$ cat config.mk
export PLATFORM = ihp-sg13g2
export DESIGN_NAME = clk_div_strobe
export DESIGN_NICKNAME = d
export VERILOG_FILES = /design/src/rtl/clk_div_pkg.sv /design/src/rtl/clk_div_counter.sv /design/src/rtl/clk_div_strobe.sv
export SDC_FILE = /design/constraint.sdc
export NUM_CORES = 1
export LEC_CHECK = 0
export ABC_AREA = 1
export BUFFER_PORTS_ARGS = -buffer_cell sg13g2_buf_2
export CORE_ASPECT_RATIO = 2
export CORE_MARGIN = 20
export CORE_UTILIZATION = 60
export CTS_BUF_LIST = sg13g2_buf_4
export DETAILED_ROUTE_END_ITERATION = 16
export PLACE_DENSITY = 0.85
export SETUP_SLACK_MARGIN = 0.2
export SYNTH_ARGS = -nofsm -noshare
export SYNTH_HDL_FRONTEND = slang
export SYNTH_SLANG_ARGS = --single-unit
$ cat constraint.sdc
create_clock -name clk -period 2.8 [get_ports clk]
set_input_delay 0.28 -clock clk [delete_from_list [all_inputs] [get_ports clk]]
set_output_delay 0.28 -clock clk [all_outputs]
set_load 0.005 [all_outputs]
$ cat src/rtl/clk_div_pkg.sv
// Shared types and helpers for the clock-divider strobe generator.
// The clamp keeps a zero divisor from ever reaching the period counter.
package clk_div_pkg;

  typedef enum logic [1:0] {
    IDLE = 2'd0,
    RUN  = 2'd1,
    HOLD = 2'd2
  } state_t;

  localparam int DIV_MIN = 1;
  localparam int CLAMP_W = 32;

  function automatic logic [CLAMP_W-1:0] div_clamp(input logic [CLAMP_W-1:0] d);
    return (d == '0) ? CLAMP_W'(DIV_MIN) : d;
  endfunction

endpackage

$ cat src/rtl/clk_div_counter.sv
// Period counter: counts advance cycles from 0 to div-1 and flags the wrap edge.
// load restarts from 0; deasserting advance holds the count (phase preserved).
module clk_div_counter #(
  parameter int CNT_W = 16
) (
  input  logic             clk,
  input  logic             rst,
  input  logic             load,
  input  logic             advance,
  input  logic [CNT_W-1:0] div,
  output logic [CNT_W-1:0] cnt,
  output logic             wrap
);

  // div is never 0 here, so div-1 cannot underflow.
  assign wrap = advance && (cnt == div - CNT_W'(1));

  always_ff @(posedge clk) begin
    if (rst || load) begin
      cnt <= '0;
    end else if (advance) begin
      cnt <= wrap ? '0 : cnt + CNT_W'(1);
    end
  end

endmodule

$ cat src/rtl/clk_div_strobe.sv
// Divided strobe / square-wave generator with run-time reloadable divisor.
// Handshake: a divisor transfers on the edge where div_valid && div_ready; div_ready stays low until it is applied.
module clk_div_strobe
  import clk_div_pkg::*;
#(
  parameter int CNT_W       = 16,
  parameter int DIV_DEFAULT = 4,
  parameter int TCNT_W      = 32
) (
  input  logic              clk,
  input  logic              rst,
  input  logic              en,
  input  logic              clr,
  input  logic [CNT_W-1:0]  div_i,
  input  logic              div_valid,
  output logic              div_ready,
  output logic              tick,
  output logic              clk_div_o,
  output logic [TCNT_W-1:0] tick_count,
  output logic              busy,
  output state_t            state_dbg
);

  state_t             state_q, state_d;
  logic [CNT_W-1:0]   div_reg, pend_val, div_new, cnt;
  logic [CLAMP_W-1:0] clamp_tmp;
  logic               wrap, hs, advance;

  assign hs        = div_valid && div_ready;
  assign advance   = (state_q == RUN) && !clr;
  assign state_dbg = state_q;

  always_comb begin
    clamp_tmp = div_clamp(CLAMP_W'(div_i));
  end
  assign div_new = clamp_tmp[CNT_W-1:0];

  clk_div_counter #(.CNT_W(CNT_W)) u_counter (
    .clk     (clk),
    .rst     (rst),
    .load    (clr),
    .advance (advance),
    .div     (div_reg),
    .cnt     (cnt),
    .wrap    (wrap)
  );

  always_ff @(posedge clk) begin
    if (rst) state_q <= IDLE;
    else     state_q <= state_d;
  end

  always_comb begin
    state_d = state_q;
    unique case (state_q)
      IDLE:    if (en)  state_d = RUN;
      RUN:     if (!en) state_d = HOLD;
      HOLD:    if (en)  state_d = RUN;
      default: state_d = IDLE;
    endcase
    if (clr) state_d = IDLE;
  end

  always_ff @(posedge clk) begin
    if (rst) begin
      div_reg    <= CNT_W'(DIV_DEFAULT);
      pend_val   <= '0;
      div_ready  <= 1'b1;
      tick       <= 1'b0;
      clk_div_o  <= 1'b0;
      tick_count <= '0;
      busy       <= 1'b0;
    end else begin
      tick <= 1'b0;
      busy <= (state_d == RUN);
      if (clr) begin
        clk_div_o  <= 1'b0;
        tick_count <= '0;
        // A divisor offered or pending during clr lands directly in div_reg.
        if (hs) begin
          div_reg <= div_new;
        end else if (!div_ready) begin
          div_reg   <= pend_val;
          div_ready <= 1'b1;
        end
      end else begin
        if (wrap) begin
          tick       <= 1'b1;
          clk_div_o  <= ~clk_div_o;
          tick_count <= tick_count + TCNT_W'(1);
        end
        if (hs) begin
          pend_val  <= div_new;
          div_ready <= 1'b0;
        end else if (!div_ready && ((state_q != RUN) || wrap)) begin
          div_reg   <= pend_val;
          div_ready <= 1'b1;
        end
      end
    end
  end

endmodule

$ cat ihp-sg13g2_excerpts/config.mk
# Some lines of ihp-sg13g2/config.mk
# The design's config.mk overrides what is set with ?=.
export DONT_USE_CELLS += \
sg13g2_lgcp_1 \
sg13g2_sighold \
sg13g2_slgcp_1 \
sg13g2_dfrbp_2
export MIN_ROUTING_LAYER    ?= Metal2
export MAX_ROUTING_LAYER    ?= Metal5
$ cat ihp-sg13g2_excerpts/tech.lef
# Some lines of ihp-sg13g2/lef/sg13g2_tech.lef
LAYER Metal2
  TYPE ROUTING ;
  DIRECTION VERTICAL ;
  PITCH 0.48 ;
  WIDTH 0.20 ;
END Metal2
LAYER Metal3
  TYPE ROUTING ;
  DIRECTION HORIZONTAL ;
  PITCH 0.42 ;
  WIDTH 0.20 ;
END Metal3
LAYER Metal4
  TYPE ROUTING ;
  DIRECTION VERTICAL ;
  PITCH 0.48 ;
  WIDTH 0.20 ;
END Metal4
LAYER Metal5
  TYPE ROUTING ;
  DIRECTION HORIZONTAL ;
  PITCH 0.42 ;
  WIDTH 0.20 ;
END Metal5
# Some lines of ihp-sg13g2/lef/sg13g2_stdcell.lef
SITE CoreSite
  CLASS CORE ;
  SIZE 0.48 BY 3.78 ;
END CoreSite
$ cat ihp-sg13g2_excerpts/setRC.tcl
# Some lines of ihp-sg13g2/setRC.tcl
# kohm/um and pF/um, for estimates until the routed wires are extracted.
set_layer_rc -layer Metal2 -resistance 2.53519E-03 -capacitance 1.69121E-04
set_layer_rc -layer Metal3 -resistance 1.54329E-03 -capacitance 1.82832E-04
set_layer_rc -layer Metal4 -resistance 6.31424E-04 -capacitance 1.66454E-04
set_layer_rc -layer Metal5 -resistance 6.84051E-04 -capacitance 8.57431E-05
set_wire_rc -signal -resistance 2.07259E-03 -capacitance 1.73072E-04
set_wire_rc -clock -resistance 2.48603E-03 -capacitance 1.44812E-04
$ cat ihp-sg13g2_excerpts/cells.lib
/* An excerpt, not the whole library; the values are those that the flow read. It holds, for a
   selection of cell families, the type with the most instances after synthesis (run 1). It also
   covers part of the worst setup path after synthesis (run 1). Delay tables are given for some arcs
   of that path, cut to the rows and columns near its slews and loads. Where several tables fit an
   arc's edges, the slowest sets its delay; tables that set no delay on this path are left out.
   Everything else is left out. */
/* ihp-sg13g2/lib/sg13g2_stdcell_typ_1p20V_25C.lib */
library (sg13g2_stdcell_typ_1p20V_25C) {
  delay_model : table_lookup;
  capacitive_load_unit (1,pf);
  leakage_power_unit : "1pW";
  time_unit : "1ns";
  voltage_unit : "1V";
  input_threshold_pct_fall : 50;
  input_threshold_pct_rise : 50;
  nom_temperature : 25;
  nom_voltage : 1.2;
  output_threshold_pct_fall : 50;
  output_threshold_pct_rise : 50;
  slew_lower_threshold_pct_fall : 20;
  slew_lower_threshold_pct_rise : 20;
  slew_upper_threshold_pct_fall : 80;
  slew_upper_threshold_pct_rise : 80;
  operating_conditions (sg13g2_stdcell_typ_1p20V_25C) {
    process : 1;
    temperature : 25;
    voltage : 1.2;
  }
  lu_table_template (TIMING_DELAY_7x7ds1) {
    variable_1 : input_net_transition;
    variable_2 : total_output_net_capacitance;
  }
  cell (sg13g2_a22oi_1) {
    area : 10.8486;
    pin (Y) {
      direction : "output";
      function : "!((A1*A2)+(B1*B2))";
      max_capacitance : 0.3;
      timing () {
        related_pin : "B2";
        timing_sense : negative_unate;
        timing_type : combinational;
        when : "(A1 * !A2)";
        cell_rise (TIMING_DELAY_7x7ds1) {
          index_1 ("0.0186, 0.0966");
          index_2 ("0.001, 0.0234");
          values ( \
            "0.0488768, 0.181292", \
            "0.0767183, 0.216653" \
          );
        }
      }
    }
    pin (A1) {
      direction : "input";
      capacitance : 0.00310361;
    }
    pin (A2) {
      direction : "input";
      capacitance : 0.00309569;
    }
    pin (B1) {
      direction : "input";
      capacitance : 0.00303787;
    }
    pin (B2) {
      direction : "input";
      capacitance : 0.00301539;
    }
  }
  cell (sg13g2_buf_2) {
    area : 9.072;
    pin (X) {
      direction : "output";
      function : "A";
      max_capacitance : 0.6;
      timing () {
        related_pin : "A";
        timing_sense : positive_unate;
        timing_type : combinational;
        cell_rise (TIMING_DELAY_7x7ds1) {
          index_1 ("0.0186, 0.0966");
          index_2 ("0.001, 0.0468, 0.078");
          values ( \
            "0.0560683, 0.126202, 0.169967", \
            "0.0935084, 0.164723, 0.20844" \
          );
        }
      }
    }
    pin (A) {
      direction : "input";
      capacitance : 0.00261926;
    }
  }
  cell (sg13g2_dfrbpq_1) {
    area : 48.9888;
    cell_leakage_power : 510.516;
    pin (Q) {
      direction : "output";
      function : "IQ";
      max_capacitance : 0.3;
      timing () {
        related_pin : "CLK";
        timing_sense : non_unate;
        timing_type : rising_edge;
        cell_fall (TIMING_DELAY_7x7ds1) {
          index_1 ("0.0186, 0.0966, 0.174");
          index_2 ("0.001, 0.0234, 0.039");
          values ( \
            "0.154285, 0.209118, 0.243731", \
            "0.191894, 0.246853, 0.281603", \
            "0.217177, 0.272107, 0.306819" \
          );
        }
      }
    }
    pin (CLK) {
      direction : "input";
      capacitance : 0.00276968;
    }
    pin (D) {
      direction : "input";
      capacitance : 0.00141962;
    }
    pin (RESET_B) {
      direction : "input";
      capacitance : 0.00508666;
    }
    ff (IQ,IQN) {
      clear : "RESET_B'";
      clocked_on : "CLK";
      next_state : "D";
    }
  }
  cell (sg13g2_inv_1) {
    area : 5.4432;
    cell_leakage_power : 63.0032;
    pin (Y) {
      direction : "output";
      function : "!(A)";
      max_capacitance : 0.3;
    }
    pin (A) {
      direction : "input";
      capacitance : 0.00286745;
    }
  }
  cell (sg13g2_nand2_1) {
    area : 7.2576;
    cell_leakage_power : 81.2456;
    pin (Y) {
      direction : "output";
      function : "!(A*B)";
      max_capacitance : 0.3;
    }
    pin (A) {
      direction : "input";
      capacitance : 0.00288593;
    }
    pin (B) {
      direction : "input";
      capacitance : 0.00297812;
    }
  }
  cell (sg13g2_nand4_1) {
    area : 10.8864;
    pin (Y) {
      direction : "output";
      function : "!(A*B*C*D)";
      max_capacitance : 0.3;
      timing () {
        related_pin : "D";
        timing_sense : negative_unate;
        timing_type : combinational;
        cell_fall (TIMING_DELAY_7x7ds1) {
          index_1 ("0.0966, 0.174, 0.3294");
          index_2 ("0.001, 0.0234");
          values ( \
            "0.108794, 0.289985", \
            "0.1265, 0.313436", \
            "0.15249, 0.354015" \
          );
        }
      }
    }
    pin (A) {
      direction : "input";
      capacitance : 0.00287103;
    }
    pin (B) {
      direction : "input";
      capacitance : 0.00301034;
    }
    pin (C) {
      direction : "input";
      capacitance : 0.00302907;
    }
    pin (D) {
      direction : "input";
      capacitance : 0.00299934;
    }
  }
  cell (sg13g2_nor2_2) {
    area : 10.8864;
    pin (Y) {
      direction : "output";
      function : "!(A+B)";
      max_capacitance : 0.3;
      timing () {
        related_pin : "A";
        timing_sense : negative_unate;
        timing_type : combinational;
        cell_rise (TIMING_DELAY_7x7ds1) {
          index_1 ("0.0186, 0.0966, 0.174");
          index_2 ("0.001, 0.0234");
          values ( \
            "0.0393946, 0.106203", \
            "0.0627281, 0.136898", \
            "0.0745904, 0.16073" \
          );
        }
      }
    }
    pin (A) {
      direction : "input";
      capacitance : 0.00580332;
    }
    pin (B) {
      direction : "input";
      capacitance : 0.00560432;
    }
  }
  cell (sg13g2_o21ai_1) {
    area : 9.072;
    pin (Y) {
      direction : "output";
      function : "!((A1+A2)*B1)";
      max_capacitance : 0.3;
      timing () {
        related_pin : "A2";
        timing_sense : negative_unate;
        timing_type : combinational;
        cell_fall (TIMING_DELAY_7x7ds1) {
          index_1 ("0.0186, 0.0966");
          index_2 ("0.001, 0.0234");
          values ( \
            "0.0393224, 0.133673", \
            "0.0625656, 0.168741" \
          );
        }
      }
    }
    pin (A1) {
      direction : "input";
      capacitance : 0.00337155;
    }
    pin (A2) {
      direction : "input";
      capacitance : 0.0033406;
    }
    pin (B1) {
      direction : "input";
      capacitance : 0.00320963;
    }
  }
  cell (sg13g2_xnor2_1) {
    area : 14.5152;
    pin (Y) {
      direction : "output";
      function : "!(A^B)";
      max_capacitance : 0.3;
      timing () {
        related_pin : "B";
        timing_sense : non_unate;
        timing_type : combinational;
        cell_rise (TIMING_DELAY_7x7ds1) {
          index_1 ("0.0966, 0.174");
          index_2 ("0.001, 0.0234, 0.039");
          values ( \
            "0.0754391, 0.216223, 0.306536", \
            "0.0931871, 0.250497, 0.341779" \
          );
        }
      }
    }
    pin (A) {
      direction : "input";
      capacitance : 0.00562179;
    }
    pin (B) {
      direction : "input";
      capacitance : 0.00508831;
    }
  }
}
### Use of the excerpt's cells after synthesis (run 1)

Instances and area
* dfrbpq_1: number 85, area of all instances 4164.0 sq um
* nand2_1: number 80, area of all instances 580.6 sq um
* inv_1: number 73, area of all instances 397.4 sq um
* o21ai_1: number 48, area of all instances 435.5 sq um
* xnor2_1: number 30, area of all instances 435.5 sq um
* nand4_1: number 13, area of all instances 141.5 sq um
* buf_2: number 5, area of all instances 45.4 sq um
* nor2_2: number 2, area of all instances 21.8 sq um
* a22oi_1: number 1, area of all instances 10.8 sq um
* other types (21): number 233, area of all instances 2191.8 sq um
* total: number 570, area of all instances 8424.2 sq um

### Cell delays on the worst setup path before layout (run 1)

Ideal clock, no wire load.

* path kind: register to register
* clock arrival at the launching flip-flop: 0.0000 ns

Arcs
* dfrbpq_1: arc CLK -> Q, edges rise -> fall, input transition 0.0000 ns, load 0.0142 pF, arc delay 0.1776 ns
* nor2_2: arc A -> Y, edges fall -> rise, input transition 0.0523 ns, load 0.0139 pF, arc delay 0.0897 ns
* nand4_1: arc A -> Y, edges rise -> fall, input transition 0.0791 ns, load 0.0165 pF, arc delay 0.2050 ns
* nor3_2: arc C -> Y, edges fall -> rise, input transition 0.2150 ns, load 0.0168 pF, arc delay 0.1717 ns
* nand4_1: arc A -> Y, edges rise -> fall, input transition 0.1637 ns, load 0.0111 pF, arc delay 0.1891 ns
* nor3_2: arc C -> Y, edges fall -> rise, input transition 0.1724 ns, load 0.0088 pF, arc delay 0.1223 ns
* nand4_1: arc A -> Y, edges rise -> fall, input transition 0.1123 ns, load 0.0108 pF, arc delay 0.1698 ns
* xnor2_1: arc B -> Y, edges fall -> rise, input transition 0.1620 ns, load 0.0116 pF, arc delay 0.1639 ns
* nand4_1: arc D -> Y, edges rise -> fall, input transition 0.1429 ns, load 0.0026 pF, arc delay 0.1324 ns
* buf_2: arc A -> X, edges fall -> fall, input transition 0.0790 ns, load 0.0219 pF, arc delay 0.1176 ns
* a22oi_1: arc B2 -> Y, edges fall -> rise, input transition 0.0474 ns, load 0.0027 pF, arc delay 0.0692 ns
* buf_2: arc A -> X, edges rise -> rise, input transition 0.0686 ns, load 0.0283 pF, arc delay 0.1223 ns
* buf_8: arc A -> X, edges rise -> rise, input transition 0.0692 ns, load 0.0353 pF, arc delay 0.0940 ns
* o21ai_1: arc A2 -> Y, edges rise -> fall, input transition 0.0331 ns, load 0.0028 pF, arc delay 0.0514 ns
* a21oi_1: arc B1 -> Y, edges fall -> rise, input transition 0.0509 ns, load 0.0014 pF, arc delay 0.0580 ns

* arrival: 1.9339 ns
* required time: 2.6763 ns
* setup slack: 0.7424 ns

==> impl_metrics.json, run 1 <==
{
  "status": "complete, but fails checks",
  "violations": "max-fanout violations",
  "start_util": 0.621,
  "slew_headroom": 0.887,
  "n_antenna_cell": 0,
  "io_buffer_count": 58,
  "dp_cells": 719,
  "area_growth_pct": 19.6,
  "use_metal2": 0.261,
  "synth_area_leaders": "dfrbpq_1 (49%), nand2_1 (6.9%), a21oi_1 (6.2%)",
  "synth.top_cell.area_share": 0.494,
  "largest_register_ffs": 32,
  "top_usage_layer": "Metal2",
  "grt_pass1_wl_um": 24600,
  "cts_num_sinks": 85,
  "drt-wirelength-per-cell_um": 20.2,
  "clock_skew_ns": 0.00496,
  "dieWidth_um": 124,
  "drt_first_pass_iters": 4,
  "dieArea_um2": 25700,
  "synth.avg_cell_area_um2": 14.8,
  "nFillCells": 627,
  "top_register": "tick_count",
  "viasPerCell": 5.44,
  "ant_nets": 0,
  "wl_metal3_um": 5300,
  "peakVddDrop_mv": 3.90,
  "dr_wl_metal4_um": 976,
  "cts_tree": "done",
  "synthesis.area_um2": 8420,
  "h-tree-depth": 4,
  "setup_viol": 0,
  "synth-seq-cells": 85,
  "dr_total_vias": 4214,
  "synth_most_common_cell": "dfrbpq_1",
  "placed_cell_area_um2": 9570,
  "ys_types": 30,
  "ys_top_cells_by_count": "dfrbpq_1 (85), nand2_1 (80), inv_1 (73)",
  "worstPathArrival_ns": 2.64,
  "layout.nets": 786,
  "clockBufferDepth": 2,
  "hold_viol": 0,
  "finalInstanceArea_um2": 10100,
  "antenna_found_initial": 0,
  "place_congestion": 0.516,
  "hold_buffers": 0,
  "rsz0062_at_grt": "true",
  "grtUsagemetal3": 0.103,
  "path_clk_slew_ns": 0.05,
  "synth-seq-area-share": 0.494,
  "setup_tns_ns": 0,
  "grt_util_all_layers": 0.0855,
  "fin_cells": 774,
  "worstSetupPathType": "reg2reg",
  "finalWorstSetupSlack_ns": 0.329,
  "grt_max_degree": 17,
  "grt-ovfl-total": 0,
  "place_hpwl_um": 12300,
  "dp_slack_ns": 0.302,
  "critPathMaxFanout": 8,
  "drt-initial-drc-count": 245,
  "tightest_slew_ns": 0.283,
  "hold_class": "in2reg",
  "ys_warn_count": 1,
  "core_um2": 13600,
  "synth_flop_cell": "dfrbpq_1",
  "drive_gt1_frac": 0.137,
  "critPathRequiredTime_ns": 2.97,
  "startpoint_type": "flop",
  "post-route-min-period_ns": 2.47,
  "cts_root_buf": "buf_4",
  "numCtsBuffers": 17,
  "drv_fanout": 1,
  "syn_inst": 570,
  "grtUsagemetal4": 0.000186,
  "ios": 59,
  "synth.largest_area_cell": "dfrbpq_1",
  "power.density_nw_per_um2": 236,
  "leakagePower_nw": 265,
  "drv_cap": 0,
  "tap-cell-count": 0,
  "grt_pass1_vias": 3879,
  "end_kind": "flop",
  "maxSlewViolCount": 0,
  "placementRows": 43,
  "drc_errors": 0,
  "insertion_delay_ns": 0.29,
  "die_h_um": 208,
  "max_freq_mhz": 405,
  "routed_wl_um": 15600,
  "metal2Wirelength_um": 9330,
  "fin_crit_sh": 0.883
}
## through the flow
step	hold WS, ns	utilization	total power, mW
final	0.114	0.742	2.38
after global routing	0.0679	0.742	2.46
after CTS	0.0921	0.727	2.38
after detailed placement	0.286	0.705	1.87
after global placement	0.281	0.705	1.87
after floorplan	0.270	-	1.83
## cells by family after synthesis
group,Yosys count,share of synthesized area
AO/OA/AOI/OAI,111,0.122
AND/OR/NAND/NOR,241,0.250
flip-flops,85,0.494
other,1,0.000862
XOR/XNOR,33,0.0569
buffers and inverters,99,0.0754
## report_power, final
part / internal, mW / switching, mW / total [mW]
clock network: 0.233 / 0.280 / 0.513
logic: 0.0608 / 0.108 / 0.169
registers: 1.68 / 0.0167 / 1.69
## cell type report
type | instances | area (µm²) | area share
timing repair buffer | 116 | 956 | 0.0949
clock buffer | 17 | 247 | 0.0245
sequential | 85 | 4160 | 0.413
inverter | 75 | 412 | 0.0409
clock inverter | 11 | 59.9 | 0.00594
multi-input combinational | 385 | 3620 | 0.359
tie | 85 | 617 | 0.0612
## metal layers
| metal | share of wire | vias up |
|---|---|---|
| Metal1 | - | 2244 |
| Metal2 | 0.60 | 1821 |
| Metal3 | 0.34 | 146 |
| Metal4 | 0.062 | 3 |
| Metal5 | 0.0017 | - |
## worst paths after layout
| path | start | endpoint | slack (ns) | cells past startpoint |
|---|---|---|---|---|
| hold reg to reg | pend_val[7] | pend_val[7] | 0.30 | 2 |
| hold / removal | en | state_dbg[1] | 0.11 | 2 |
| setup reg to reg | div_reg[1] | tick_count[5] | 0.33 | 14 |
| setup / recovery | div_reg[1] | tick_count[5] | 0.33 | 14 |
## critical path, cell delays in order, from the launching register on
cell and delay [ns]:
dfrbpq_1 0.21, nor2_2 0.09, nand4_1 0.17, nor3_2 0.16
nand4_1 0.23, nor3_2 0.18, nand4_1 0.23, xnor2_1 0.18
nand4_1 0.19, buf_2 0.14, buf_2 0.13, nor3_2 0.14
and2_2 0.14, nand2_1 0.07, a21oi_1 0.07
## cells in the final DEF, fill, tap and decap left out, types with 18 or more instances in the layout
cell	count
xnor2_1	30
dfrbpq_1	85
nor3_1	25
buf_2	63
buf_1	53
nor2_1	57
nand3_1	18
nand2_1	80
tiehi	85
o21ai_1	48
inv_1	84
a21oi_1	58
## repair_timing
item	CTS	global route
resized for setup	0	3
setup buffers	0	27
setup endpoints to repair	0	28
endpoints found under the hold margin	0	0
No activity file was read; power rests on OpenSTA's default activity.
==> run 2: changes to the inputs <==
clock period = 2.4 ns   (was 2.8 ns; I/O delays follow)
==> run 2 against run 1 <==
  * The flow finishes with violations (max-fanout violations, negative setup slack)
  * Maximum frequency rose by 2.1%
  * Clock power rose by 21%
  * Via count rose by 15%
  * Sequential share of layout area fell by 3.7 points
  * Worst hold slack got worse by 0.039 ns
  * Clock skew rose by 0.0061 ns
  * Combinational power rose by 34%
  * Cell count rose by 10%
  * Power rose by 19%
  * Critical path type unchanged
==> impl_metrics.json, run 2 (synthesized netlist as in run 1, its figures left out) <==
{
  "critPathMaxStageDelay_ns": 0.21,
  "slew_headroom": 0.882,
  "worstSetupPathType": "reg2reg",
  "die_h_um": 208,
  "critPathRequiredTime_ns": 2.57,
  "clkPwrFrac": 0.219,
  "path_clk_slew_ns": 0.05,
  "dr_total_vias": 4833,
  "layout.nets": 865,
  "placed_cell_area_um2": 9630,
  "violations": "max-fanout violations, negative setup slack",
  "rsz0062_at_grt": "true",
  "start_util": 0.621,
  "drv_fanout": 1,
  "setup_tns_ns": -0.0366,
  "dp_cells": 725,
  "clockBufferDepth": 2,
  "critPathMaxFanout": 4,
  "nFillCells": 535,
  "finalWorstSetupSlack_ns": -0.0200,
  "final_cell_mix": "buf_1 (105), tiehi (85), inv_1 (81), dfrbpq_1 (76), nand2_1 (73)",
  "clock_skew_ns": 0.0110,
  "internal_power_mw": 2.32,
  "cpMaxStageDelayCell": "dfrbpq_2",
  "maxSlewViolCount": 0,
  "pwr-share-seq": 0.700,
  "insertion_delay_ns": 0.30,
  "drv_cap": 0,
  "fin_cells": 853,
  "ant_nets": 0,
  "max_freq_mhz": 413,
  "crit_buf_inv": 28,
  "tightest_slew_ns": 0.297,
  "multi_input_area_um2": 3710,
  "numCtsBuffers": 17,
  "regArea_um2": 4180,
  "n_antenna_cell": 0,
  "area_growth_pct": 31.9,
  "h-tree-depth": 4,
  "startpoint_type": "flop",
  "placementRows": 43,
  "routed_wl_um": 19700,
  "cts_tree": "done",
  "viasPerCell": 5.67,
  "core_um2": 13600,
  "drt_first_pass_iters": 5,
  "cts_num_sinks": 85,
  "p_comb_frac": 0.080,
  "grt_pass1_wl_um": 27200,
  "grt_pass1_vias": 4187,
  "peakVddDrop_mv": 3.44,
  "cp_top_family": "buffers and inverters",
  "post-route-min-period_ns": 2.42,
  "top_register": "tick_count",
  "status": "complete, but fails checks",
  "drt-wirelength-per-cell_um": 23.0,
  "hold_class": "in2reg",
  "worstPathArrival_ns": 2.59,
  "power.density_nw_per_um2": 254,
  "p_sw_frac": 0.178,
  "grt_util_all_layers": 0.0950,
  "switching_power_uw": 503,
  "crit_top_cell": "buf_1",
  "dieArea_um2": 25700,
  "drc_errors": 0,
  "finalInstanceArea_um2": 11100,
  "drive_gt1_frac": 0.192,
  "fin_crit_sh": 1.01,
  "grt_max_degree": 17,
  "tap-cell-count": 0,
  "layout_commonest_cell": "buf_1",
  "leakagePower_nw": 226,
  "cts_root_buf": "buf_4",
  "place_hpwl_um": 12500,
  "place_congestion": 0.512,
  "ios": 59,
  "hold_viol": 0,
  "dieWidth_um": 124,
  "setup_viol": 2,
  "io_buffer_count": 58,
  "grt-ovfl-total": 0,
  "hold_slack_ns": 0.0750,
  "drt-initial-drc-count": 338,
  "antenna_found_initial": 0,
  "largest_register_ffs": 32,
  "end_kind": "flop"
}
-- run 2: cell types whose count changed in the layout (fill, tap and decap cells not counted), moves of 5 or more --
| cell | change |
|---|---|
| dfrbpq_2 | +9 |
| nor3_2 | +5 |
| nand2_1 | -7 |
| nor3_1 | -5 |
| nand2_2 | +7 |
| dfrbpq_1 | -9 |
| buf_1 | +52 |
| buf_2 | +7 |
| buf_8 | +14 |
-- run 2: worst paths after layout --
check,slack [ns],to,start,cells past startpoint
setup reg to reg,-0.02,tick_count[1],tick_count[0],30
hold / removal,0.08,state_dbg[1],en,2
hold reg to reg,0.30,pend_val[15],pend_val[15],2
setup / recovery,-0.02,tick_count[1],tick_count[0],30
-- run 2: per-stage QoR --
stage           util  total power [mW]  setup WS [ns]
4_1_cts        0.765              2.80          0.178
2_1_floorplan      -              2.14          0.342
6_report       0.819              2.82        -0.0200
3_5_place_dp   0.710              2.19        -0.0677
5_1_grt        0.819              2.91         -0.247
3_3_place_gp   0.710              2.18         0.0681
-- run 2: metal layers --
layer / up-vias / wire length [µm] / share of wire / global-route usage
Metal5: - / 0 / 0 / 0
Metal4: 0 / 2070 / 0.11 / 0.00279
Metal1: 2409 / - / - / -
Metal2: 2178 / 11100 / 0.56 / 0.293
Metal3: 246 / 6510 / 0.33 / 0.111
-- run 2: area by class of cell --
class | count | area share
repair buffers | 195 | 0.169
tie cells | 85 | 0.0555
clock buffers | 17 | 0.0222
flip-flops and latches | 85 | 0.376
inverters | 75 | 0.0379
multi-input cells | 385 | 0.334
clock inverters | 11 | 0.00539
-- run 2: repair_timing --
action	CTS	global route
endpoints found under the setup margin	42	67
setup buffers	48	52
resized for setup	23	53
pin swaps	25	36
hold buffers	0	0
-- run 2: power by group through the flow --
stage | Sequential (mW) | Combinational [mW] | Clock, mW
finish | 1.98 | 0.227 | 0.619
global route | 1.98 | 0.254 | 0.678
CTS | 1.98 | 0.207 | 0.617
detailed placement | 2.00 | 0.189 | 0
global placement | 2.00 | 0.181 | 0
floorplan | 2.00 | 0.142 | 0
==> run 3: changes to the inputs <==
CORE_UTILIZATION = 59   (was 60)
PLACE_DENSITY = 0.84   (was 0.85)
SKIP_LAST_GASP = 1   (was unset)
SYNTH_HIERARCHICAL = 1   (was unset)
==> run 3 against run 2 <==
  * The run still ends with max-fanout violations, negative setup slack unresolved
  * Sequential power barely moved
  * Count of clock-buffer cells in the layout did not move
  * Highest routed layer is now Metal5
  * Clock power fell by 0.6%
  * Clock skew barely moved
  * Routed wire length rose by 4.6%
  * Die area fell by 0.43%
  * Synthesized cell count fell by 0.18%
  * Register-to-register slack got worse by 0.78 ns
  * Non-clock buffer count did not move
==> impl_metrics.json, run 3 <==
{
  "status": "complete, but fails checks",
  "violations": "max-fanout violations, negative setup slack",
  "synth_area_leaders": "dfrbpq_1 (51%), nor2_1 (7.1%), a21oi_1 (5.9%)",
  "synthSimpleGateAreaFrac": 0.294,
  "leakagePower_nw": 234,
  "start_util": 0.610,
  "n_antenna_cell": 0,
  "area_growth_pct": 32.4,
  "ys_top_cells_by_count": "dfrbpq_1 (85), nor2_1 (80), inv_1 (76)",
  "dr_wl_metal4_um": 2830,
  "worstSetupPathType": "reg2reg",
  "viasPerCell": 5.92,
  "grt-ovfl-total": 0,
  "critPathRequiredTime_ns": 2.58,
  "drv_cap": 0,
  "ant_nets": 0,
  "synthMuxAreaShare": 0,
  "internal_power_mw": 2.32,
  "synth_most_common_cell": "dfrbpq_1",
  "insertion_delay_ns": 0.30,
  "drc_errors": 0,
  "synth.largest_area_cell": "dfrbpq_1",
  "place_hpwl_um": 13600,
  "dieWidth_um": 124,
  "place_congestion": 0.553,
  "syn_inst": 569,
  "placementRows": 43,
  "synthesis.area_um2": 8240,
  "synth.top_cell.area_share": 0.506,
  "switching_power_uw": 501,
  "dieArea_um2": 25600,
  "core_um2": 13500,
  "slew_headroom": 0.862,
  "end_kind": "flop",
  "cts_root_buf": "buf_4",
  "fin_crit_sh": 1.33,
  "cts_tree": "done",
  "finalInstanceArea_um2": 10900,
  "tap-cell-count": 0,
  "worstPathArrival_ns": 3.38,
  "drt_first_pass_iters": 4,
  "clock_skew_ns": 0.0111,
  "path_clk_slew_ns": 0.06,
  "synth_comb_area_leader": "simple AND/OR/NAND/NOR gates",
  "post-route-min-period_ns": 3.20,
  "max_freq_mhz": 312,
  "fin_cells": 858,
  "synth_flop_cell": "dfrbpq_1",
  "grt_pass1_wl_um": 29500,
  "placed_cell_area_um2": 9840,
  "numCtsBuffers": 17,
  "drt-initial-drc-count": 556,
  "hold_buffers": 0,
  "pwr-share-seq": 0.701,
  "antenna_found_initial": 0,
  "synth-xor-area-share": 0.0264,
  "p_comb_frac": 0.081,
  "layout.nets": 870,
  "drv_fanout": 1,
  "finalWorstSetupSlack_ns": -0.801,
  "maxSlewViolCount": 0,
  "metal2Wirelength_um": 11500,
  "dr_total_vias": 5083,
  "final_cell_mix": "buf_1 (109), tiehi (85), dfrbpq_1 (83), inv_1 (81), buf_2 (75)",
  "largest_register_ffs": 32,
  "ys_warn_count": 4,
  "h-tree-depth": 4,
  "hold_viol": 0,
  "layout_commonest_cell": "buf_1",
  "hold_class": "in2reg",
  "top_register": "tick_count",
  "power.density_nw_per_um2": 258,
  "grt_pass1_vias": 4414,
  "drt-wirelength-per-cell_um": 24.0,
  "peakVddDrop_mv": 2.63,
  "rrSetupSlack_ns": -0.80,
  "total_power_mw": 2.82,
  "p_sw_frac": 0.178,
  "synth-seq-cells": 85,
  "hold_slack_ns": 0.0882,
  "grt_max_degree": 17,
  "drive_gt1_frac": 0.199,
  "rsz0062_at_grt": "true",
  "io_buffer_count": 58,
  "synth-seq-area-share": 0.506,
  "routed_wl_um": 20600,
  "synth.avg_cell_area_um2": 14.5,
  "ys_types": 25,
  "wl_metal3_um": 6260,
  "startpoint_type": "flop",
  "dp_cells": 774,
  "ios": 59,
  "grt_util_all_layers": 0.105,
  "cts_num_sinks": 85,
  "clockBufferDepth": 2,
  "clkPwrFrac": 0.218,
  "die_h_um": 207,
  "synth_compound_area_frac": 0.105,
  "setup_viol": 31,
  "tightest_slew_ns": 0.346,
  "critPathMaxFanout": 4
}
==> run 3: changes by cell type in the layout (fill, tap and decap cells not counted), moves of 8 or more <==
cell	previous run	this run
nand2_1	73	53
o21ai_1	48	40
nor2_2	5	15
nor2b_1	4	15
nor2b_2	2	12
nor2_1	54	69
nor3_1	20	31
xnor2_1	30	14
==> run 3: kinds of logic after synthesis <==
kind of cell,Yosys count
AND/OR/NAND/NOR,279
XOR/XNOR,15
other,2
flip-flops,85
buffers and inverters,93
AO/OA/AOI/OAI,95
==> run 3: what timing repair did <==
action,in CTS,in global routing
endpoints found under the setup margin,48,66
gates resized for setup,40,32
setup buffers,43,13
pin swaps,14,14
==> run 3: final cells by class <==
type / count / area (µm²)
flip-flops and latches: 85 / 4170
multi-input cells: 389 / 3690
fillers: 504 / 2590
repair buffers: 195 / 1690
tie cells: 85 / 617
inverters: 76 / 435
clock buffers: 17 / 247
clock inverters: 11 / 59.9
==> run 3: path summary, 6_finish.rpt <==
kind,start,to,cells after the start
max,div_reg[1],tick_count[25],27
min,en,state_dbg[1],2
max reg2reg,div_reg[1],tick_count[25],27
min reg2reg,pend_val[13],pend_val[13],2
==> run 3: metrics by stage <==
step | TNS (ns) | utilization | setup WS [ns]
5_1_grt | -27.25 | 0.808 | -1.06
6_report | -17.50 | 0.808 | -0.801
3_3_place_gp | -2.28 | 0.729 | -0.254
2_1_floorplan | -7.32 | - | -0.700
4_1_cts | -8.65 | 0.788 | -0.462
3_5_place_dp | -5.14 | 0.729 | -0.472
==> run 3: layer usage <==
metal	track usage	share of wire	vias up
Metal5	0	0.00058	-
Metal2	0.327	0.56	2297
Metal3	0.108	0.30	364
Metal4	0.0193	0.14	6
Metal1	-	-	2416
==> run 3: power by group through the flow <==
stage	clock, mW	combinational, mW	sequential, mW
after floorplan	0	0.131	2.00
after global placement	0	0.192	2.00
after detailed placement	0	0.201	2.00
after CTS	0.610	0.205	1.98
after global routing	0.667	0.254	1.98
final	0.615	0.228	1.98
==> run 3: worst max-delay path: stages (launching register included) <==
cell	delay [ns]
dfrbpq_2	0.19
nor2_2	0.07
nand4_1	0.14
nor3_2	0.12
nand3_1	0.14
nor2_2	0.10
buf_1	0.09
nand3_1	0.09
nand2_1	0.07
xnor2_1	0.09
nor2b_2	0.12
nand3_1	0.14
nor2_2	0.12
nand2_2	0.07
nor3_2	0.11
nand4_1	0.13
buf_2	0.13
nor3_2	0.11
nand4_1	0.19
nor3_2	0.13
nand4_1	0.12
buf_2	0.12
nor3_2	0.14
buf_2	0.13
inv_2	0.05
nor2b_2	0.07
buf_1	0.09
nor3_2	0.04
